**src/rtl/apb_cmd_master.sv**
```systemverilog
// Command-to-APB bridge: accepts one read/write command at a time, runs the
// SETUP/ACCESS handshake, and returns a one-cycle response with optional timeout.
module apb_cmd_master #(
    parameter int unsigned ADDR_WIDTH = 8,
    parameter int unsigned DATA_WIDTH = 8,
    parameter int unsigned TIMEOUT    = 16
) (
    input  logic                  PCLK,
    input  logic                  PRESET,
    input  logic                  cmd_valid,
    output logic                  cmd_ready,
    input  logic                  cmd_write,
    input  logic [ADDR_WIDTH-1:0] cmd_addr,
    input  logic [DATA_WIDTH-1:0] cmd_wdata,
    output logic                  rsp_valid,
    output logic [DATA_WIDTH-1:0] rsp_rdata,
    output logic                  rsp_err,
    output logic                  rsp_timeout,
    output logic                  PSEL,
    output logic                  PENABLE,
    output logic                  PWRITE,
    output logic [ADDR_WIDTH-1:0] PADDR,
    output logic [DATA_WIDTH-1:0] PWDATA,
    input  logic [DATA_WIDTH-1:0] PRDATA,
    input  logic                  PREADY,
    input  logic                  PSLVERR
);

    localparam int unsigned CNT_W = (TIMEOUT == 0) ? 1 : $clog2(TIMEOUT + 1);
    // Count value held during the last permitted wait cycle
    localparam logic [CNT_W-1:0] CNT_LAST = CNT_W'((TIMEOUT == 0) ? 0 : TIMEOUT - 1);

    typedef enum logic [1:0] {
        ST_IDLE,
        ST_SETUP,
        ST_ACCESS
    } state_t;

    state_t                  state_q;
    logic [CNT_W-1:0]        wait_q;
    logic                    cmd_ready_q;
    logic                    rsp_valid_q;
    logic [DATA_WIDTH-1:0]   rsp_rdata_q;
    logic                    rsp_err_q;
    logic                    rsp_timeout_q;
    logic                    psel_q;
    logic                    penable_q;
    logic                    pwrite_q;
    logic [ADDR_WIDTH-1:0]   paddr_q;
    logic [DATA_WIDTH-1:0]   pwdata_q;

    always_ff @(posedge PCLK or posedge PRESET) begin
        if (PRESET) begin
            state_q       <= ST_IDLE;
            wait_q        <= '0;
            cmd_ready_q   <= 1'b0;
            rsp_valid_q   <= 1'b0;
            rsp_rdata_q   <= '0;
            rsp_err_q     <= 1'b0;
            rsp_timeout_q <= 1'b0;
            psel_q        <= 1'b0;
            penable_q     <= 1'b0;
            pwrite_q      <= 1'b0;
            paddr_q       <= '0;
            pwdata_q      <= '0;
        end else begin
            rsp_valid_q   <= 1'b0;
            rsp_err_q     <= 1'b0;
            rsp_timeout_q <= 1'b0;
            case (state_q)
                ST_IDLE: begin
                    if (cmd_valid && cmd_ready_q) begin
                        state_q     <= ST_SETUP;
                        cmd_ready_q <= 1'b0;
                        psel_q      <= 1'b1;
                        pwrite_q    <= cmd_write;
                        paddr_q     <= cmd_addr;
                        pwdata_q    <= cmd_write ? cmd_wdata : '0;
                    end else begin
                        cmd_ready_q <= 1'b1;
                    end
                end
                ST_SETUP: begin
                    state_q   <= ST_ACCESS;
                    penable_q <= 1'b1;
                    wait_q    <= '0;
                end
                ST_ACCESS: begin
                    if (PREADY) begin
                        state_q     <= ST_IDLE;
                        cmd_ready_q <= 1'b1;
                        psel_q      <= 1'b0;
                        penable_q   <= 1'b0;
                        rsp_valid_q <= 1'b1;
                        rsp_err_q   <= PSLVERR;
                        if (!pwrite_q) begin
                            rsp_rdata_q <= PRDATA;
                        end
                    end else if ((TIMEOUT != 0) && (wait_q == CNT_LAST)) begin
                        state_q       <= ST_IDLE;
                        cmd_ready_q   <= 1'b1;
                        psel_q        <= 1'b0;
                        penable_q     <= 1'b0;
                        rsp_valid_q   <= 1'b1;
                        rsp_err_q     <= 1'b1;
                        rsp_timeout_q <= 1'b1;
                    end else if (wait_q != '1) begin
                        // Saturate rather than wrap when timeout is disabled
                        wait_q <= wait_q + CNT_W'(1);
                    end
                end
                default: begin
                    state_q <= ST_IDLE;
                end
            endcase
        end
    end

    assign cmd_ready   = cmd_ready_q;
    assign rsp_valid   = rsp_valid_q;
    assign rsp_rdata   = rsp_rdata_q;
    assign rsp_err     = rsp_err_q;
    assign rsp_timeout = rsp_timeout_q;
    assign PSEL        = psel_q;
    assign PENABLE     = penable_q;
    assign PWRITE      = pwrite_q;
    assign PADDR       = paddr_q;
    assign PWDATA      = pwdata_q;

endmodule

```
**config.mk**
```make
export PLATFORM = asap7
export DESIGN_NAME = apb_cmd_master
export DESIGN_NICKNAME = d
export VERILOG_FILES = /design/src/rtl/apb_cmd_master.sv
export SDC_FILE = /design/constraint.sdc
export NUM_CORES = 1
export LEC_CHECK = 0
export ABC_AREA = 1
export BUFFER_PORTS_ARGS = -buffer_cell BUFx2_ASAP7_75t_R
export CAP_MARGIN = 20
export CORE_ASPECT_RATIO = 2
export CORE_MARGIN = 1.5
export CORE_UTILIZATION = 23
export CORNER = BC
export DETAILED_ROUTE_END_ITERATION = 10
export HOLD_SLACK_MARGIN = 12.0
export PLACE_DENSITY = 0.46
export SLEW_MARGIN = 20
export SYNTH_ARGS = -nofsm -noshare
export SYNTH_HDL_FRONTEND = slang
export SYNTH_SLANG_ARGS = --single-unit
export TNS_END_PERCENT = 10
```
**constraint.sdc**
```tcl
# times in ps, capacitances in fF
create_clock -name PCLK -period 450 [get_ports PCLK]
set_input_delay 67.5 -clock PCLK [delete_from_list [all_inputs] [get_ports PCLK]]
set_output_delay 67.5 -clock PCLK [all_outputs]
set_load 0.5 [all_outputs]
```
**asap7_excerpts/config.mk**
```make
# Excerpt of asap7/config.mk
# A value set with ?= is a default, which the design's own settings replace.
export DONT_USE_CELLS          = *x1p*_ASAP7* *xp*_ASAP7*
export DONT_USE_CELLS          += SDF* ICG*
export MIN_ROUTING_LAYER       ?= M2
export MIN_CLK_ROUTING_LAYER   ?= M4
export MAX_ROUTING_LAYER       ?= M7
```
**asap7_excerpts/tech.lef**
```lef
# Excerpt of asap7/lef/asap7_tech_1x_201209.lef
LAYER M1
  TYPE ROUTING ;
  DIRECTION VERTICAL ;
  PITCH 0.036 ;
  WIDTH 0.018 ;
END M1
LAYER M2
  TYPE ROUTING ;
  DIRECTION HORIZONTAL ;
  WIDTH 0.018 ;
  PITCH 0.045 0.036 ;
END M2
LAYER M3
  TYPE ROUTING ;
  DIRECTION VERTICAL ;
  PITCH 0.036 ;
  WIDTH 0.018 ;
END M3
LAYER M4
  TYPE ROUTING ;
  DIRECTION HORIZONTAL ;
  PITCH 0.048 ;
  WIDTH 0.024 ;
END M4
LAYER M5
  TYPE ROUTING ;
  DIRECTION VERTICAL ;
  PITCH 0.048 ;
  WIDTH 0.024 ;
END M5
LAYER M6
  TYPE ROUTING ;
  DIRECTION HORIZONTAL ;
  PITCH 0.064 ;
  WIDTH 0.032 ;
END M6
LAYER M7
  TYPE ROUTING ;
  DIRECTION VERTICAL ;
  PITCH 0.064 ;
  WIDTH 0.032 ;
  TYPE ROUTING ;
  DIRECTION VERTICAL ;
END M7
# Excerpt of asap7/lef/asap7sc7p5t_28_R_1x_220121a.lef
SITE asap7sc7p5t
  CLASS CORE ;
  SIZE 0.054 BY 0.270 ;
END asap7sc7p5t
```
**asap7_excerpts/setRC.tcl**
```tcl
# Excerpt of asap7/setRC.tcl
# Resistance in kohm and capacitance in fF, per um of wire. Final timing uses extracted values instead.
set_layer_rc -layer M2 -resistance 4.62311E-02 -capacitance 1.84542E-01
set_layer_rc -layer M3 -resistance 3.63251E-02 -capacitance 1.53955E-01
set_layer_rc -layer M4 -resistance 2.03083E-02 -capacitance 1.89434E-01
set_layer_rc -layer M5 -resistance 1.93005E-02 -capacitance 1.71593E-01
set_layer_rc -layer M6 -resistance 1.18619E-02 -capacitance 1.76146E-01
set_layer_rc -layer M7 -resistance 1.25311E-02 -capacitance 1.47030E-01
set_wire_rc -signal -resistance 3.23151E-02 -capacitance 1.73323E-01
set_wire_rc -clock -resistance 5.13971E-02 -capacitance 1.44549E-01
```
**asap7_excerpts/cells.lib**
```liberty
/* Excerpt of the cell library that the flow read, with its values unchanged. Cells: for some kinds
   of gate, the type with the most instances after synthesis of the first run. Some cells of the
   worst setup path after layout of the first run are included. Delay tables are given for some arcs
   of that path. Of an arc's conditions, only those that set its delay on the path are kept. Units
   and nominal conditions, the same in each file, are given once. Everything else is left out. */
/* asap7/lib/NLDM/asap7sc7p5t_INVBUF_RVT_FF_nldm_220122.lib.gz */
library (asap7sc7p5t_INVBUF_RVT_FF_nldm_211120) {
  delay_model : table_lookup;
  capacitive_load_unit (1,ff);
  leakage_power_unit : "1pW";
  time_unit : "1ps";
  voltage_unit : "1V";
  input_threshold_pct_fall : 50;
  input_threshold_pct_rise : 50;
  nom_temperature : 0;
  nom_voltage : 0.77;
  output_threshold_pct_fall : 50;
  output_threshold_pct_rise : 50;
  slew_lower_threshold_pct_fall : 10;
  slew_lower_threshold_pct_rise : 10;
  slew_upper_threshold_pct_fall : 90;
  slew_upper_threshold_pct_rise : 90;
  operating_conditions (PVT_0P77V_0C) {
    process : 1;
    temperature : 0;
    voltage : 0.77;
  }
  cell (INVx1_ASAP7_75t_R) {
    area : 0.04374;
    leakage_power () {
      value : 32.6162;
    }
    pin (Y) {
      direction : output;
      function : "!A";
    }
    pin (A) {
      direction : input;
      capacitance : 0.683716;
      rise_capacitance : 0.683678;
      fall_capacitance : 0.683716;
    }
  }
}
/* asap7/lib/NLDM/asap7sc7p5t_OA_RVT_FF_nldm_211120.lib.gz */
library (asap7sc7p5t_OA_RVT_FF_nldm_211120) {
  lu_table_template (delay_template_7x7_x1) {
    variable_1 : input_net_transition;
    variable_2 : total_output_net_capacitance;
  }
  cell (OAI21x1_ASAP7_75t_R) {
    area : 0.11664;
    pin (Y) {
      direction : output;
      function : "(!A1 * !A2) + (!B)";
      timing () {
        related_pin : "B";
        timing_sense : negative_unate;
        timing_type : combinational;
        when : "(!A1 * A2)";
        cell_rise (delay_template_7x7_x1) {
          index_1 ("5, 10, 20, 40, 80, 160, 320");
          index_2 ("0.72, 1.44, 2.88, 5.76, 11.52, 23.04, 46.08");
          values ( \
            "4.5153, 5.54415, 7.57303, 11.4357, 19.1459, 34.3898, 64.7947", \
            "5.77036, 7.0775, 9.24196, 13.1404, 20.8487, 36.113, 66.6582", \
            "7.50921, 9.28714, 12.1151, 16.6274, 24.3531, 39.5391, 69.91", \
            "9.86958, 12.2873, 16.1448, 22.1334, 31.2917, 46.626, 77.0045", \
            "13.2078, 16.3835, 21.5228, 29.6533, 41.9807, 60.5372, 91.1939", \
            "17.9193, 22.0923, 29.0096, 39.9201, 56.6237, 81.5074, 118.539", \
            "24.5461, 30.0234, 39.1347, 53.7712, 76.0547, 110.118, 159.793" \
          );
        }
      }
    }
    pin (A1) {
      direction : input;
      capacitance : 1.23921;
      rise_capacitance : 1.23921;
      fall_capacitance : 1.22492;
    }
    pin (A2) {
      direction : input;
      capacitance : 1.07892;
      rise_capacitance : 1.07761;
      fall_capacitance : 1.07892;
    }
    pin (B) {
      direction : input;
      capacitance : 1.37889;
      rise_capacitance : 1.37827;
      fall_capacitance : 1.37889;
    }
  }
}
/* asap7/lib/NLDM/asap7sc7p5t_SIMPLE_RVT_FF_nldm_211120.lib.gz */
library (asap7sc7p5t_SIMPLE_RVT_FF_nldm_250407) {
  lu_table_template (delay_template_7x7) {
    variable_1 : input_net_transition;
    variable_2 : total_output_net_capacitance;
  }
  cell (AND4x2_ASAP7_75t_R) {
    area : 0.11664;
    pin (Y) {
      direction : output;
      function : "(A * B * C * D)";
      timing () {
        related_pin : "B";
        timing_sense : positive_unate;
        timing_type : combinational;
        cell_rise (delay_template_7x7) {
          index_1 ("5, 10, 20, 40, 80, 160, 320");
          index_2 ("1.44, 2.88, 5.76, 11.52, 23.04, 46.08, 92.16");
          values ( \
            "25.0869, 28.3533, 33.6849, 42.6622, 58.7168, 89.4469, 150.343", \
            "26.0284, 29.3006, 34.6245, 43.6034, 59.6647, 90.3998, 151.292", \
            "28.0405, 31.3066, 36.6259, 45.605, 61.6656, 92.4086, 153.307", \
            "31.7898, 35.1173, 40.4947, 49.5146, 65.6185, 96.3557, 157.226", \
            "37.4246, 40.7826, 46.2263, 55.3756, 71.7192, 102.561, 163.428", \
            "45.8357, 49.3269, 54.8835, 64.0628, 80.3542, 111.429, 172.51", \
            "57.8999, 61.711, 67.5984, 77.0484, 93.4662, 124.503, 185.355" \
          );
        }
      }
    }
    pin (A) {
      direction : input;
      capacitance : 0.656848;
      rise_capacitance : 0.655768;
      fall_capacitance : 0.656848;
    }
    pin (B) {
      direction : input;
      capacitance : 0.613642;
      rise_capacitance : 0.613642;
      fall_capacitance : 0.602716;
    }
    pin (C) {
      direction : input;
      capacitance : 0.611367;
      rise_capacitance : 0.611367;
      fall_capacitance : 0.600087;
    }
    pin (D) {
      direction : input;
      capacitance : 0.629098;
      rise_capacitance : 0.629098;
      fall_capacitance : 0.616871;
    }
  }
  cell (NOR2x1_ASAP7_75t_R) {
    area : 0.08748;
    cell_leakage_power : 45.8729;
    leakage_power () {
      value : 45.8729;
    }
    pin (Y) {
      direction : output;
      function : "(!A * !B)";
    }
    pin (A) {
      direction : input;
      capacitance : 1.08944;
      rise_capacitance : 1.05275;
      fall_capacitance : 1.08944;
    }
    pin (B) {
      direction : input;
      capacitance : 1.10419;
      rise_capacitance : 1.10419;
      fall_capacitance : 1.10223;
    }
  }
}
/* asap7/lib/NLDM/asap7sc7p5t_SEQ_RVT_FF_nldm_220123.lib */
library (asap7sc7p5t_SEQ_RVT_FF_nldm_220123) {
  cell (DFFASRHQNx1_ASAP7_75t_R) {
    area : 0.37908;
    leakage_power () {
      value : 190.671;
    }
    pin (QN) {
      direction : output;
      function : "IQN";
    }
    pin (CLK) {
      direction : input;
      capacitance : 0.503152;
      rise_capacitance : 0.503152;
      fall_capacitance : 0.502958;
    }
    pin (D) {
      direction : input;
      capacitance : 0.623429;
      rise_capacitance : 0.623429;
      fall_capacitance : 0.620511;
    }
    pin (RESETN) {
      direction : input;
      capacitance : 0.802909;
      rise_capacitance : 0.802909;
      fall_capacitance : 0.800303;
    }
    pin (SETN) {
      direction : input;
      capacitance : 1.16446;
      rise_capacitance : 1.16211;
      fall_capacitance : 1.16446;
    }
    ff (IQN,IQNN) {
      clear : "!SETN";
      clocked_on : "CLK";
      next_state : "!D";
      preset : "!RESETN";
    }
  }
}
```
* Use of the excerpt's cells after synthesis of the first run
Instances and area:
- INVx1 | number 41, area 1.793 um^2
- DFFASRHQNx1 | number 38, area 14.405 um^2
- NOR2x1 | number 31, area 2.712 um^2
- OAI21x1 | number 8, area 0.933 um^2
- AND4x2 | number 1, area 0.117 um^2
- other types (18) | number 64, area 6.401 um^2
- total | number 183, area 26.361 um^2

* Worst setup path after layout of the first run, arc by arc
With extracted wires. A load is pins plus wire; the timer also models wire resistance, so a delay can differ from the table's value at that load.
Start of the path: path kind reg2reg, clock arrival at the launching flip-flop 41.9 ps
Arc by arc:
- DFFASRHQNx1 | timing arc CLK->QN, edges rise->rise, wire delay to the input 0.0 ps, input slew 17.7 ps, load capacitance 5.22 fF, arc delay 57.4 ps, arrival at the output 99.3 ps
- AND4x2 | timing arc B->Y, edges rise->rise, wire delay to the input 0.4 ps, input slew 42.2 ps, load capacitance 29.53 fF, arc delay 69.3 ps, arrival at the output 169.0 ps
- AND2x2 | timing arc A->Y, edges rise->rise, wire delay to the input 10.3 ps, input slew 106.9 ps, load capacitance 6.61 fF, arc delay 32.7 ps, arrival at the output 212.0 ps
- INVx1 | timing arc A->Y, edges rise->fall, wire delay to the input 1.1 ps, input slew 25.8 ps, load capacitance 1.54 fF, arc delay 11.2 ps, arrival at the output 224.3 ps
- OAI21x1 | timing arc B->Y, edges fall->rise, wire delay to the input 0.1 ps, input slew 13.9 ps, load capacitance 0.67 fF, arc delay 6.3 ps, arrival at the output 230.8 ps
At the end point: data arrival time 230.9 ps, required time 478.1 ps, path slack 247.2 ps

==> results of run 1 <==
==> registers in the layout, summed over array words and instances, names as in the netlist <==
signal       cells
PADDR            8
PENABLE          1
PSEL             1
PWDATA           8
PWRITE           1
cmd_ready        1
rsp_err          1
rsp_rdata        8
rsp_timeout      1
rsp_valid        1
state_q          2
wait_q           5
==> layer usage <==
metal / GRT usage [%] / wire [µm] / part of all wire, %
M4: 1.04 / 31 / 5.4
M3: 8.04 / 293 / 51
M7: 0 / 0 / 0
M5: 2.54 / 53 / 9.2
M2: 6.93 / 200 / 35
M6: 0 / 0 / 0
==> cell families (layout without fill, tap and decap cells) <==
group	Yosys count	count (layout)	share of synthesized area, %
AND/OR/NAND/NOR	54	54	19.6
AO/OA/AOI/OAI	41	41	15.2
buffers and inverters	49	114	10.4
other	1	38	0.166
flip-flops	38	38	54.6
==> synth_stat cells <==
library cell / instances
DFFASRHQNx1: 38
INVx4: 1
BUFx6f: 2
NAND2x1: 10
TIEHIx1: 1
AND3x1: 3
NAND2x2: 1
INVx1: 41
BUFx3: 2
AND2x2: 3
OA21x2: 1
AND4x2: 1
INVx2: 1
NOR2x1: 31
INVx3: 1
OAI21x1: 8
AO21x1: 25
NAND3x1: 2
NOR2x2: 1
BUFx12f: 1
AO21x2: 2
AOI21x1: 5
NOR3x1: 2
==> layout make-up <==
type | instances | share of cell area (%)
sequential | 38 | 39.8
multi-input combinational | 95 | 25.3
inverter | 44 | 5.56
tie | 38 | 4.59
timing repair buffer | 62 | 13.1
clock inverter | 1 | 0.242
clock buffer | 7 | 2.54
tap | 110 | 8.86
==> worst max-delay path: cells and delay by family (launching register included) <==
family / cells / cell delay, ps
DFF: 1 / 57
AOI/OAI and AO/OA: 1 / 6
and+or+nand+nor: 2 / 102
buffers and inverters: 1 / 11
==> power by group through the flow <==
stage | Sequential [W] | Clock (W) | Combinational (W)
final | 0.000238 | 0.0000980 | 0.000270
after global placement | 0.000242 | 0 | 0.000272
after floorplan | 0.000237 | 0 | 0.000210
after detailed placement | 0.000241 | 0 | 0.000274
after CTS | 0.000238 | 0.000101 | 0.000275
after global routing | 0.000241 | 0.000104 | 0.000289
==> metrics by stage <==
step / cells / setup WS [ps] / power [W] / cell area, µm² / hold WS [ps]
floorplan: 220 / 281 / 0.000447 / 28.0 / 37.1
global route: 395 / 241 / 0.000634 / 36.2 / 33.7
global placement: 385 / 233 / 0.000514 / 34.8 / 38.5
CTS: 395 / 248 / 0.000615 / 36.2 / 34.7
finish: 395 / 247 / 0.000605 / 36.2 / 36.0
detailed placement: 387 / 231 / 0.000516 / 35.2 / 38.9
==> path summary, 6_finish.rpt <==
path                                         from                       end  cells past startpoint
min reg2reg                   PENABLE$_DFFE_PP0P_       PENABLE$_DFFE_PP0P_                      1
min                                  cmd_wdata[6]     PWDATA[6]$_DFFE_PP0P_                      2
max reg2reg                state_q[0]$_DFFE_PP0P_        PWRITE$_DFFE_PP0P_                      4
max in group asynchronous                  PRESET     PWDATA[1]$_DFFE_PP0P_                      3
min in group asynchronous                  PRESET  rsp_rdata[4]$_DFFE_PP0P_                      2
max                        state_q[0]$_DFFE_PP0P_        PWRITE$_DFFE_PP0P_                      4
==> metrics.md, run 1 <==
| Metric | Value |
|---|---|
| Crit. End Element | register |
| IO Count | 61 |
| Max FO, Critical Path | 28 |
| Fraction of layout cells with a size suffix above 1 | 28.8% |
| Commonest non-fill, non-tap cells in the layout | 60 x BUFx2, 41 x INVx1, 38 x DFFASRHQNx1, 38 x TIEHIx1, 31 x NOR2x1 |
| Clk pwr share | between 15 and 20% |
| Initial DRT Pass Iterations | 4 |
| Fin. Hold Viols | 0 |
| Largest net degree at the start of global routing | 29 |
| Die width | 10.6 µm |
| Sequential share of power | 39.2% |
| Yosys top cell area share | between 50% and 60% |
| Sw Share | 37.8% |
| Pwr per Cell Area | approximately 17,000 nW/µm² |
| Worst-skew pair later-pin latency | 42 ps |
| Yosys cell types | 23 |
| Worst Path Arrival | around 230 ps |
| Vias post-DR | 1,771 |
| CTS tree | built |
| CTS resizes | 0 |
| Worst slew pin tran | 108 ps |
| Period utilization | 45.1% |
| Number of global-route vias before repair | 1,841 |
| Post-synthesis cell area | between 20 and 30 µm² |
| H-tree levels | 2 |
| Core area | ~110 µm² |
| Syn Inst Count | ~180 |
| Nets | 314 |
| Wire per inst | 1.46 µm |
| CTS Hold Bufs | 0 |
| Pint | 0.000377 W |
| Setup bufs post-CTS | 0 |
| Root buffer cell | BUFx4 |
| P_sw | about 0.00023 W |
| Finished Core Util | 32.5% |
| Max Buffers Root-to-Sink | 2 |
| Vias per cell | 4.48 |
| Critical path startpoint category | register |
| Routed wire length | 578 µm |
| Max transition margin | 66.3% |
| Pleak | 14.8 nW |
| DR DRC count | 0 |
| CP peak stage delay | between 60 and 70 ps |
| FMAX | between 4000 and 5000 MHz |
| Status | finished, final reports clean |
| Setup violators final | 0 |
| Clk sink count | 38 |
| Post-DRT Antenna Nets | 0 |
| Setup Crit Path Kind | reg -> reg |
| Drt initial violations | 30 |
| PortBufs | 60 |
| Commonest non-fill, non-tap cell in the layout | BUFx2 |
| Clk_skew | 2.25 ps |
| HPWL Detailed | 464 µm |
| Post-synth top area cell | DFFASRHQNx1 |
| Register area share after synthesis | about 55% |
| Max-cap viol count | 0 |
| Sum Neg Setup Slack | 0 ps |
| Initial Util | 23.6% |
| Crit-path cells | AND4x2, AND2x2, INVx1, OAI21x1 |
| Slowest CP cell | AND4x2 |
| Die area | 192 µm² |
| Max VDD drop | 0.00290 V |
| Area grow syn2layout | 37.3% |
| Clock-pin slew on the worst setup and hold paths | 18 ps |
| Logic pwr share | 44.6% |
| Reg2reg setup slack | around 250 ps |
| Remaining Overflow, GRT | 0 |
| RSZ-0062 raised after global routing | false |
| Site Rows | 55 |
| Register area | 14.4 µm² |
| GRT Util Overall | 3.80% |
| ANT cells | 0 |
| Yosys warns | 1 |
| Period minus WS final | 203 ps |
| Cts bufs inserted | 5 |
| Final Max Slew Viols | 0 |
| Worst Path Required | 478 ps |
| Combined area of the multi-input logic cells | 9.17 µm² |
| Die Y | 18.1 µm |
| HP Class | in -> reg |
| Fillers | 583 |
| First-pass GRT wire length | about 900 µm |
| Syn Area/Cell | around 0.14 µm² |
| Area contributors post-synth | DFFASRHQNx1 55%, NOR2x1 10%, AO21x1 8.3%, INVx1 6.8%, OAI21x1 3.5% |
| GPL Wtd Cong | 0.497 |
| Register bit count reported by yosys | 38 |
No activity file was read; power rests on OpenSTA's default activity.
==> run 2, diff against run 1 <==
--- a/config.mk
+++ b/config.mk
@@ -5,7 +5,7 @@
 export SDC_FILE = /design/constraint.sdc
 export NUM_CORES = 1
 export LEC_CHECK = 0
-export ABC_AREA = 1
+export ABC_AREA = 0
 export BUFFER_PORTS_ARGS = -buffer_cell BUFx2_ASAP7_75t_R
 export CAP_MARGIN = 20
 export CORE_ASPECT_RATIO = 2
@@ -14,7 +14,7 @@
 export CORNER = BC
 export DETAILED_ROUTE_END_ITERATION = 10
 export HOLD_SLACK_MARGIN = 12.0
-export PLACE_DENSITY = 0.46
+export PLACE_DENSITY = 0.47
 export SLEW_MARGIN = 20
 export SYNTH_ARGS = -nofsm -noshare
 export SYNTH_HDL_FRONTEND = slang
==> constraint.sdc (replaced) <==
# times in ps, capacitances in fF
create_clock -name PCLK -period 193 [get_ports PCLK]
set_input_delay 28.95 -clock PCLK [delete_from_list [all_inputs] [get_ports PCLK]]
set_output_delay 28.95 -clock PCLK [all_outputs]
set_load 0.5 [all_outputs]
==> run 2 against run 1 <==
  * Clock skew is 0.064 ps lower
  * Design area increased by 3.3%
  * Clock power up 130%
  * Register-to-register slack got worse by 230 ps
  * Die area fell by 3.5%
  * Power is 120% higher
  * Count of clock-buffer cells in the layout grew 1
  * Largest power group unchanged
==> metrics.md, run 2 <==
| Metric | Value |
|---|---|
| ANT cells | 0 (unchanged) |
| Sw Share | 32.1% (was 37.8%) |
| Initial Util | 23.5% (was 23.6%) |
| Crit-path cells | OR4x1, OA21x2, NOR2x2, OA21x2, BUFx2 (was AND4x2, AND2x2, INVx1, OAI21x1) |
| Critical path startpoint category | register (unchanged) |
| Yosys warns | 1 (unchanged) |
| Max transition margin | 70.3% (was 66.3%) |
| Nets | 335 (was 314) |
| Commonest non-fill, non-tap cells in the layout | 98 x BUFx2, 38 x DFFASRHQNx1, 38 x TIEHIx1, 37 x INVx1, 19 x OA21x2 (was 60 x BUFx2, 41 x INVx1, 38 x DFFASRHQNx1, 38 x TIEHIx1, 31 x NOR2x1) |
| Design area | 37.4 µm² (was 36.2 µm²) |
| Largest net degree at the start of global routing | 39 (was 29) |
| Most common cell on crit path | OA21x2 |
| Number of global-route vias before repair | 1,968 (was 1,841) |
| First-pass GRT wire length | 954 µm (was 904 µm) |
| Syn Area/Cell | 0.152 µm² (was 0.144 µm²) |
| IO Count | 61 (unchanged) |
| Setup Crit Path Kind | reg -> reg (unchanged) |
| CTS resizes | 0 (unchanged) |
| Area grow syn2layout | 48.5% (was 37.3%) |
| Clock-pin slew on the worst setup and hold paths | 17 ps (was 18 ps) |
| Drt initial violations | 11 (was 30) |
| Period utilization | 88.8% (was 45.1%) |
| Compound-cell area share of the yosys netlist | 15.6% (was 15.2%) |
| Post-synthesis xor/xnor area fraction | 0% (unchanged) |
| Setup violators final | 0 (unchanged) |
| Max Buffers Root-to-Sink | 2 (unchanged) |
| Clk_skew | 2.18 ps (was 2.25 ps) |
| Sequential share of power | 40.2% (was 39.2%) |
| Max-cap viol count | 0 (unchanged) |
| P_sw | 0.000436 W (was 0.000229 W) |
| Status | finished, final reports clean (unchanged) |
| CP peak stage delay | 55 ps (was 69 ps) |
| Synth top cells by count | 38 x DFFASRHQNx1, 37 x INVx1, 19 x OA21x2 (was 41 x INVx1, 38 x DFFASRHQNx1, 31 x NOR2x1) |
| Root buffer cell | BUFx4 (unchanged) |
| H-tree levels | 2 (unchanged) |
| Clk sink count | 38 (unchanged) |
| Post-synth top area cell | DFFASRHQNx1 (unchanged) |
| Crit. End Element | register (unchanged) |
| Logic pwr share | 43.4% (was 44.6%) |
| Site Rows | 54 (was 55) |
| Worst-skew pair later-pin latency | 42 ps (about the same) |
| Simple-gate share of the synthesized area | 15.3% (was 19.6%) |
| GRT Util Overall | 4.02% (was 3.80%) |
| DR DRC count | 0 (unchanged) |
| FMAX | 5830 MHz (was 4930 MHz) |
| Period minus WS final | 171 ps (was 203 ps) |
| Pint | 0.000925 W (was 0.000377 W) |
| Sum Neg Setup Slack | 0 ps (unchanged) |
| M2 WL | 187 µm (was 200 µm) |
| Area share of fa/ha/maj cells after synthesis | 0% (unchanged) |
| Register area | 14.4 µm² (unchanged) |
| Core area | 107 µm² (was 111 µm²) |
| Largest family of logic cells by synthesized area | compound AO/OA/AOI/OAI gates (was simple AND/OR/NAND/NOR gates) |
| Fraction of layout cells with a size suffix above 1 | 50.0% (was 28.8%) |
| Wire per inst | 1.39 µm (was 1.46 µm) |
| Commonest non-fill, non-tap cell in the layout | BUFx2 (unchanged) |
| Clk pwr share | 16.4% (was 16.2%) |
| Vias post-DR | 1,919 (was 1,771) |
| Register bit count reported by yosys | 38 (unchanged) |
| Fin. Hold Viols | 0 (unchanged) |
| Pleak | 17.1 nW (was 14.8 nW) |
| PortBufs | 60 (unchanged) |
| Slowest CP cell | DFFASRHQNx1 (was AND4x2) |
| Area contributors post-synth | DFFASRHQNx1 57%, OA21x2 7.7%, INVx1 6.4%, AND3x1 3.5%, NAND2x1 3.5% (was DFFASRHQNx1 55%, NOR2x1 10%, AO21x1 8.3%, INVx1 6.8%, OAI21x1 3.5%) |
| Fillers | 576 (was 583) |
| Final Max Slew Viols | 0 (unchanged) |
| Most used DFF post-synth | DFFASRHQNx1 (unchanged) |
| RSZ-0062 raised after global routing | false (unchanged) |
| Post-DRT Antenna Nets | 0 (unchanged) |
| Vias per cell | 4.64 (was 4.48) |
| HP Class | in -> reg (unchanged) |
| Routed wire length | 575 µm (was 578 µm) |
| Yosys top cell area share | 57.2% (was 54.6%) |
| Syn Inst Count | 166 (was 183) |
| Remaining Overflow, GRT | 0 (unchanged) |
| Yosys cell types | 26 (was 23) |
| Die Y | 17.8 µm (was 18.1 µm) |
| Worst slew pin tran | 95.1 ps (was 108 ps) |
| Max FO, Critical Path | 5 (was 28) |
| Initial DRT Pass Iterations | 2 (was 4) |
| HPWL Detailed | 436 µm (was 464 µm) |
| CTS tree | built (unchanged) |
| M4 wire length | 34 µm (was 31 µm) |
| Register area share after synthesis | 57.2% (was 54.6%) |
| Die area | 185 µm² (was 192 µm²) |
| Worst Path Arrival | 201 ps (was 231 ps) |
| WP buf/inv | 1 (unchanged) |
| GPL Wtd Cong | 0.481 (was 0.497) |
| Die width | 10.4 µm (was 10.6 µm) |
| Post-synthesis cell area | 25.2 µm² (was 26.4 µm²) |
| Most frequent cell after synthesis | DFFASRHQNx1 (was INVx1) |
| M3 routed WL | 310 µm (was 293 µm) |
| Pwr per Cell Area | 36,400 nW/µm² (was 16,700 nW/µm²) |
| Cts bufs inserted | 5 (unchanged) |
| Finished Core Util | 34.9% (was 32.5%) |
| Worst Path Required | 222 ps (was 478 ps) |
| DP Area | 33.7 µm² (was 35.2 µm²) |
| Combined area of the multi-input logic cells | 7.77 µm² (was 9.17 µm²) |
| Async set-or-reset flop fraction in the synthesized netlist | 100% (unchanged) |
| Max VDD drop | 0.00465 V (was 0.00290 V) |
| Top delay family on crit path | flip-flops (was simple AND/OR/NAND/NOR gates) |
-- run 2: cell types whose count changed in the layout (fill, tap and decap cells not counted), moves of 4 or more --
cell	before	now
OAI21x1	8	1
OR2x2	0	9
BUFx2	60	98
NOR2x1	31	2
OA21x2	1	19
AOI21x1	5	1
INVx1	41	37
AO21x1	25	4
AND3x1	3	10
BUFx3	0	4
OAI22x1	0	4
OR4x1	0	4
AO21x2	2	8
-- run 2: timing repair --
action	CTS	global route
setup buffers	0	0
endpoints found under the hold margin	28	2
hold buffers	36	1
-- run 2: kinds of logic after synthesis --
group / after synthesis
and+or+nand+nor: 42
other: 1
AOI/OAI and AO/OA: 37
buffers and inverters: 48
DFF: 38
-- run 2: power by group through the flow --
stage	combinational [W]	sequential, W	clock [W]
finish	0.000591	0.000547	0.000224
global route	0.000633	0.000552	0.000240
CTS	0.000602	0.000547	0.000231
detailed placement	0.000582	0.000555	0
global placement	0.000582	0.000554	0
floorplan	0.000432	0.000549	0
-- run 2: final cells by class --
cell class,count,area share (%)
tap,108,8.43
sequential,38,38.5
inverter,42,5.27
tie,38,4.45
clock buffer,8,2.65
timing repair buffer,101,19.9
multi-input combinational,79,20.8
-- run 2: path summary, 6_finish.rpt --
kind / start / end / slack, ps / cells past startpoint
worst min-delay path: cmd_write / PWDATA[4]$_DFFE_PP0P_ / 18 / 3
worst min register to register: PSEL$_DFFE_PP0P_ / PSEL$_DFFE_PP0P_ / 39 / 1
min in group asynchronous: PRESET / rsp_rdata[6]$_DFFE_PP0P_ / 21 / 4
worst max register to register: wait_q[1]$_DFFE_PP0P_ / rsp_err$_DFF_PP0_ / 22 / 5
worst max-delay path: wait_q[1]$_DFFE_PP0P_ / rsp_err$_DFF_PP0_ / 22 / 5
max in group asynchronous: PRESET / PENABLE$_DFFE_PP0P_ / 143 / 4
-- run 2: metal layers --
layer  GRT usage, %  share of wire (%)
M4             1.49                5.9
M5             2.31                7.3
M7                0                  0
M6                0                  0
M2             6.78                 33
M3             8.92                 54
-- run 2: stage by stage --
| step | cells | power, W | worst slack [ps] | hold slack (ps) |
|---|---|---|---|---|
| after floorplan | 203 | 0.000981 | 29.1 | 33.4 |
| after global placement | 369 | 0.00114 | 23.9 | 38.4 |
| after detailed placement | 369 | 0.00114 | 23.1 | 39.5 |
| after CTS | 413 | 0.00138 | 21.6 | 13.3 |
| after global routing | 414 | 0.00142 | 16.7 | 16.9 |
| final | 414 | 0.00136 | 21.5 | 18.4 |
-- run 2: worst register-to-register path: stages, from the launching register on --
cell and delay [ps]:
DFFASRHQNx1 55, OR4x1 36, OA21x2 25, NOR2x2 13
OA21x2 18, BUFx2 12
==> run 3, diff against run 2 <==
--- a/config.mk
+++ b/config.mk
@@ -12,6 +12,7 @@
 export CORE_MARGIN = 1.5
 export CORE_UTILIZATION = 23
 export CORNER = BC
+export CTS_BUF_LIST = BUFx4_ASAP7_75t_R BUFx8_ASAP7_75t_R
 export DETAILED_ROUTE_END_ITERATION = 10
 export HOLD_SLACK_MARGIN = 12.0
 export PLACE_DENSITY = 0.47
==> run 3 against run 2 <==
  * Non-clock buffer count did not move
  * Maximum frequency barely moved
  * Register-to-register slack barely moved
  * Sequential cell count did not move
  * Critical endpoint unchanged
==> metrics.md, run 3 (synthesis results as in run 2) <==
| Metric | Value |
|---|---|
| Vias post-DR | 1,920 (was 1,919) |
| Worst hold margin | 18.4 ps (about the same) |
| Max-cap viol count | 0 (unchanged) |
| Critical path startpoint category | register (unchanged) |
| Pwr per Cell Area | 35,800 nW/µm² (was 36,400 nW/µm²) |
| Slowest CP cell | DFFASRHQNx1 (unchanged) |
| Fraction of layout cells with a size suffix above 1 | 50.0% (unchanged) |
| Finished Core Util | 34.8% (was 34.9%) |
| CTS tree | built (unchanged) |
| Hold EP | PWDATA[0]$_DFFE_PP0P_ (was PWDATA[4]$_DFFE_PP0P_) |
| Largest net degree at the start of global routing | 39 (unchanged) |
| Max Buffers Root-to-Sink | 2 (unchanged) |
| Top delay family on crit path | flip-flops (unchanged) |
| First-pass GRT wire length | 953 µm (was 954 µm) |
| Final Max Slew Viols | 0 (unchanged) |
| Routed wire length | 574 µm (was 575 µm) |
| Pleak | 16.9 nW (was 17.1 nW) |
| Die Y | 17.8 µm (unchanged) |
| Wire per inst | 1.39 µm (about the same) |
| Worst Path Arrival | 201 ps (about the same) |
| Cts bufs inserted | 5 (unchanged) |
| Crit. End Element | register (unchanged) |
| RSZ-0062 raised after global routing | false (unchanged) |
| Die width | 10.4 µm (unchanged) |
| Number of global-route vias before repair | 1,965 (was 1,968) |
| Fillers | 582 (was 576) |
| Logic pwr share | 44.3% (was 43.4%) |
| Nets | 335 (unchanged) |
| Final WS setup | 21.5 ps (about the same) |
| Initial Util | 23.5% (unchanged) |
| Sequential share of power | 41.0% (was 40.2%) |
| Period utilization | 88.9% (was 88.8%) |
| Max FO, Critical Path | 5 (unchanged) |
| Most common cell on crit path | OA21x2 (unchanged) |
| Die area | 185 µm² (unchanged) |
| FMAX | 5830 MHz (about the same) |
| CTS resizes | 0 (unchanged) |
| P_sw | 0.000436 W (about the same) |
| Max transition margin | 70.2% (was 70.3%) |
| Initial DRT Pass Iterations | 2 (unchanged) |
| Post-DRT Antenna Nets | 0 (unchanged) |
| Crit path depth | 5 (unchanged) |
| DR DRC count | 0 (unchanged) |
| Pint | 0.000897 W (was 0.000925 W) |
| First element of the critical path | wait_q[1]$_DFFE_PP0P_ (unchanged) |
| Period minus WS final | 171 ps (about the same) |
| Drt initial violations | 19 (was 11) |
| WP buf/inv | 1 (unchanged) |
| Sw Share | 32.7% (was 32.1%) |
| CP peak stage delay | 55 ps (about the same) |
| Clk_skew | 1.83 ps (was 2.18 ps) |
| H-tree levels | 2 (unchanged) |
| CTS Hold Bufs | 36 (unchanged) |
| Hold Path Origin | cmd_write (unchanged) |
| IO Count | 61 (unchanged) |
| GPL Wtd Cong | 0.481 (unchanged) |
| R2r endpoint | rsp_err$_DFF_PP0_ (unchanged) |
| M4 wire length | 36 µm (was 34 µm) |
| Clock-pin slew on the worst setup and hold paths | 17 ps (about the same) |
| HP Class | in -> reg (unchanged) |
| Worst-skew pair later-pin latency | 41 ps (was 42 ps) |
| Hold depth | 3 (unchanged) |
| Commonest non-fill, non-tap cells in the layout | 97 x BUFx2, 38 x DFFASRHQNx1, 38 x TIEHIx1, 37 x INVx1, 19 x OA21x2 (was 98 x BUFx2, 38 x DFFASRHQNx1, 38 x TIEHIx1, 37 x INVx1, 19 x OA21x2) |
| PortBufs | 60 (unchanged) |
| Worst Path Required | 222 ps (about the same) |
| Status | finished, final reports clean (unchanged) |
| M3 routed WL | 308 µm (was 310 µm) |
| Worst slew pin tran | 95.3 ps (was 95.1 ps) |
| Setup violators final | 0 (unchanged) |
| Vias per cell | 4.64 (about the same) |
| Sum Neg Setup Slack | 0 ps (unchanged) |
| GRT Util Overall | 4.01% (was 4.02%) |
| Max VDD drop | 0.00454 V (was 0.00465 V) |
| Crit Reg-Reg Startpoint | wait_q[1]$_DFFE_PP0P_ (unchanged) |
| HPWL Detailed | 436 µm (unchanged) |
| Crit-path cells | OR4x1, OA21x2, NOR2x2, OA21x2, BUFx2 (unchanged) |
| Root buffer cell | BUFx4 (unchanged) |
| Area grow syn2layout | 47.9% (was 48.5%) |
| Post-Place Worst Slack | 23.1 ps (unchanged) |
| Clk pwr share | 14.7% (was 16.4%) |
| Reg2reg setup slack | 22 ps (about the same) |
| Site Rows | 54 (unchanged) |
| Remaining Overflow, GRT | 0 (unchanged) |
| Setup Crit Path Kind | reg -> reg (unchanged) |
| Worst R2R Path Depth | 5 (unchanged) |
| Core area | 107 µm² (unchanged) |
| Clk sink count | 38 (unchanged) |
| ANT cells | 0 (unchanged) |
| Commonest non-fill, non-tap cell in the layout | BUFx2 (unchanged) |
| Fin. Hold Viols | 0 (unchanged) |
| M2 WL | 187 µm (unchanged) |
| Setup bufs post-CTS | 0 (unchanged) |
run 3: cell type report:
class                           instances  area (µm²)  area share [%]
Sequential cell                        38        14.4            38.7
Multi-Input combinational cell         79        7.77            20.9
Timing Repair Buffer                  101        7.42            19.9
Tap cell                              108        3.15            8.46
Inverter                               42        1.97            5.29
Tie cell                               38        1.66            4.47
Clock buffer                            7       0.787            2.12
Clock inverter                          1      0.0583           0.157
run 3: how the worst max path moves through the flow:
stage,to
finish,rsp_err$_DFF_PP0_
global route,PADDR[1]$_DFFE_PP0P_
CTS,rsp_err$_DFF_PP0_
detailed placement,PADDR[0]$_DFFE_PP0P_
global placement,PADDR[7]$_DFFE_PP0P_
floorplan,rsp_rdata[0]$_DFFE_PP0P_
run 3: routing by layer:
metal	vias up	share of wire [%]	GRT usage, %
M7	-	0	0
M6	0	0	0
M5	0	7.3	2.25
M4	41	6.3	1.49
M3	96	54	8.92
M2	1028	33	6.80
M1	755	-	-
run 3: worst min-delay path, stage by stage:
cell    delay [ps]
BUFx2           16
AND3x1          13
AO21x2          14
run 3: metrics by stage:
stage | instances | cell area [µm²] | total power (W)
detailed placement | 369 | 33.7 | 0.00114
global placement | 369 | 33.7 | 0.00114
finish | 414 | 37.2 | 0.00133
floorplan | 203 | 26.8 | 0.000981
CTS | 413 | 37.1 | 0.00135
global route | 414 | 37.2 | 0.00140
run 3: power groups by stage:
stage	registers [W]	logic, W	clock network, W
2_1_floorplan	0.000549	0.000432	0
3_3_place_gp	0.000554	0.000582	0
3_5_place_dp	0.000555	0.000582	0
4_1_cts	0.000547	0.000602	0.000204
5_1_grt	0.000552	0.000633	0.000212
6_report	0.000547	0.000591	0.000196
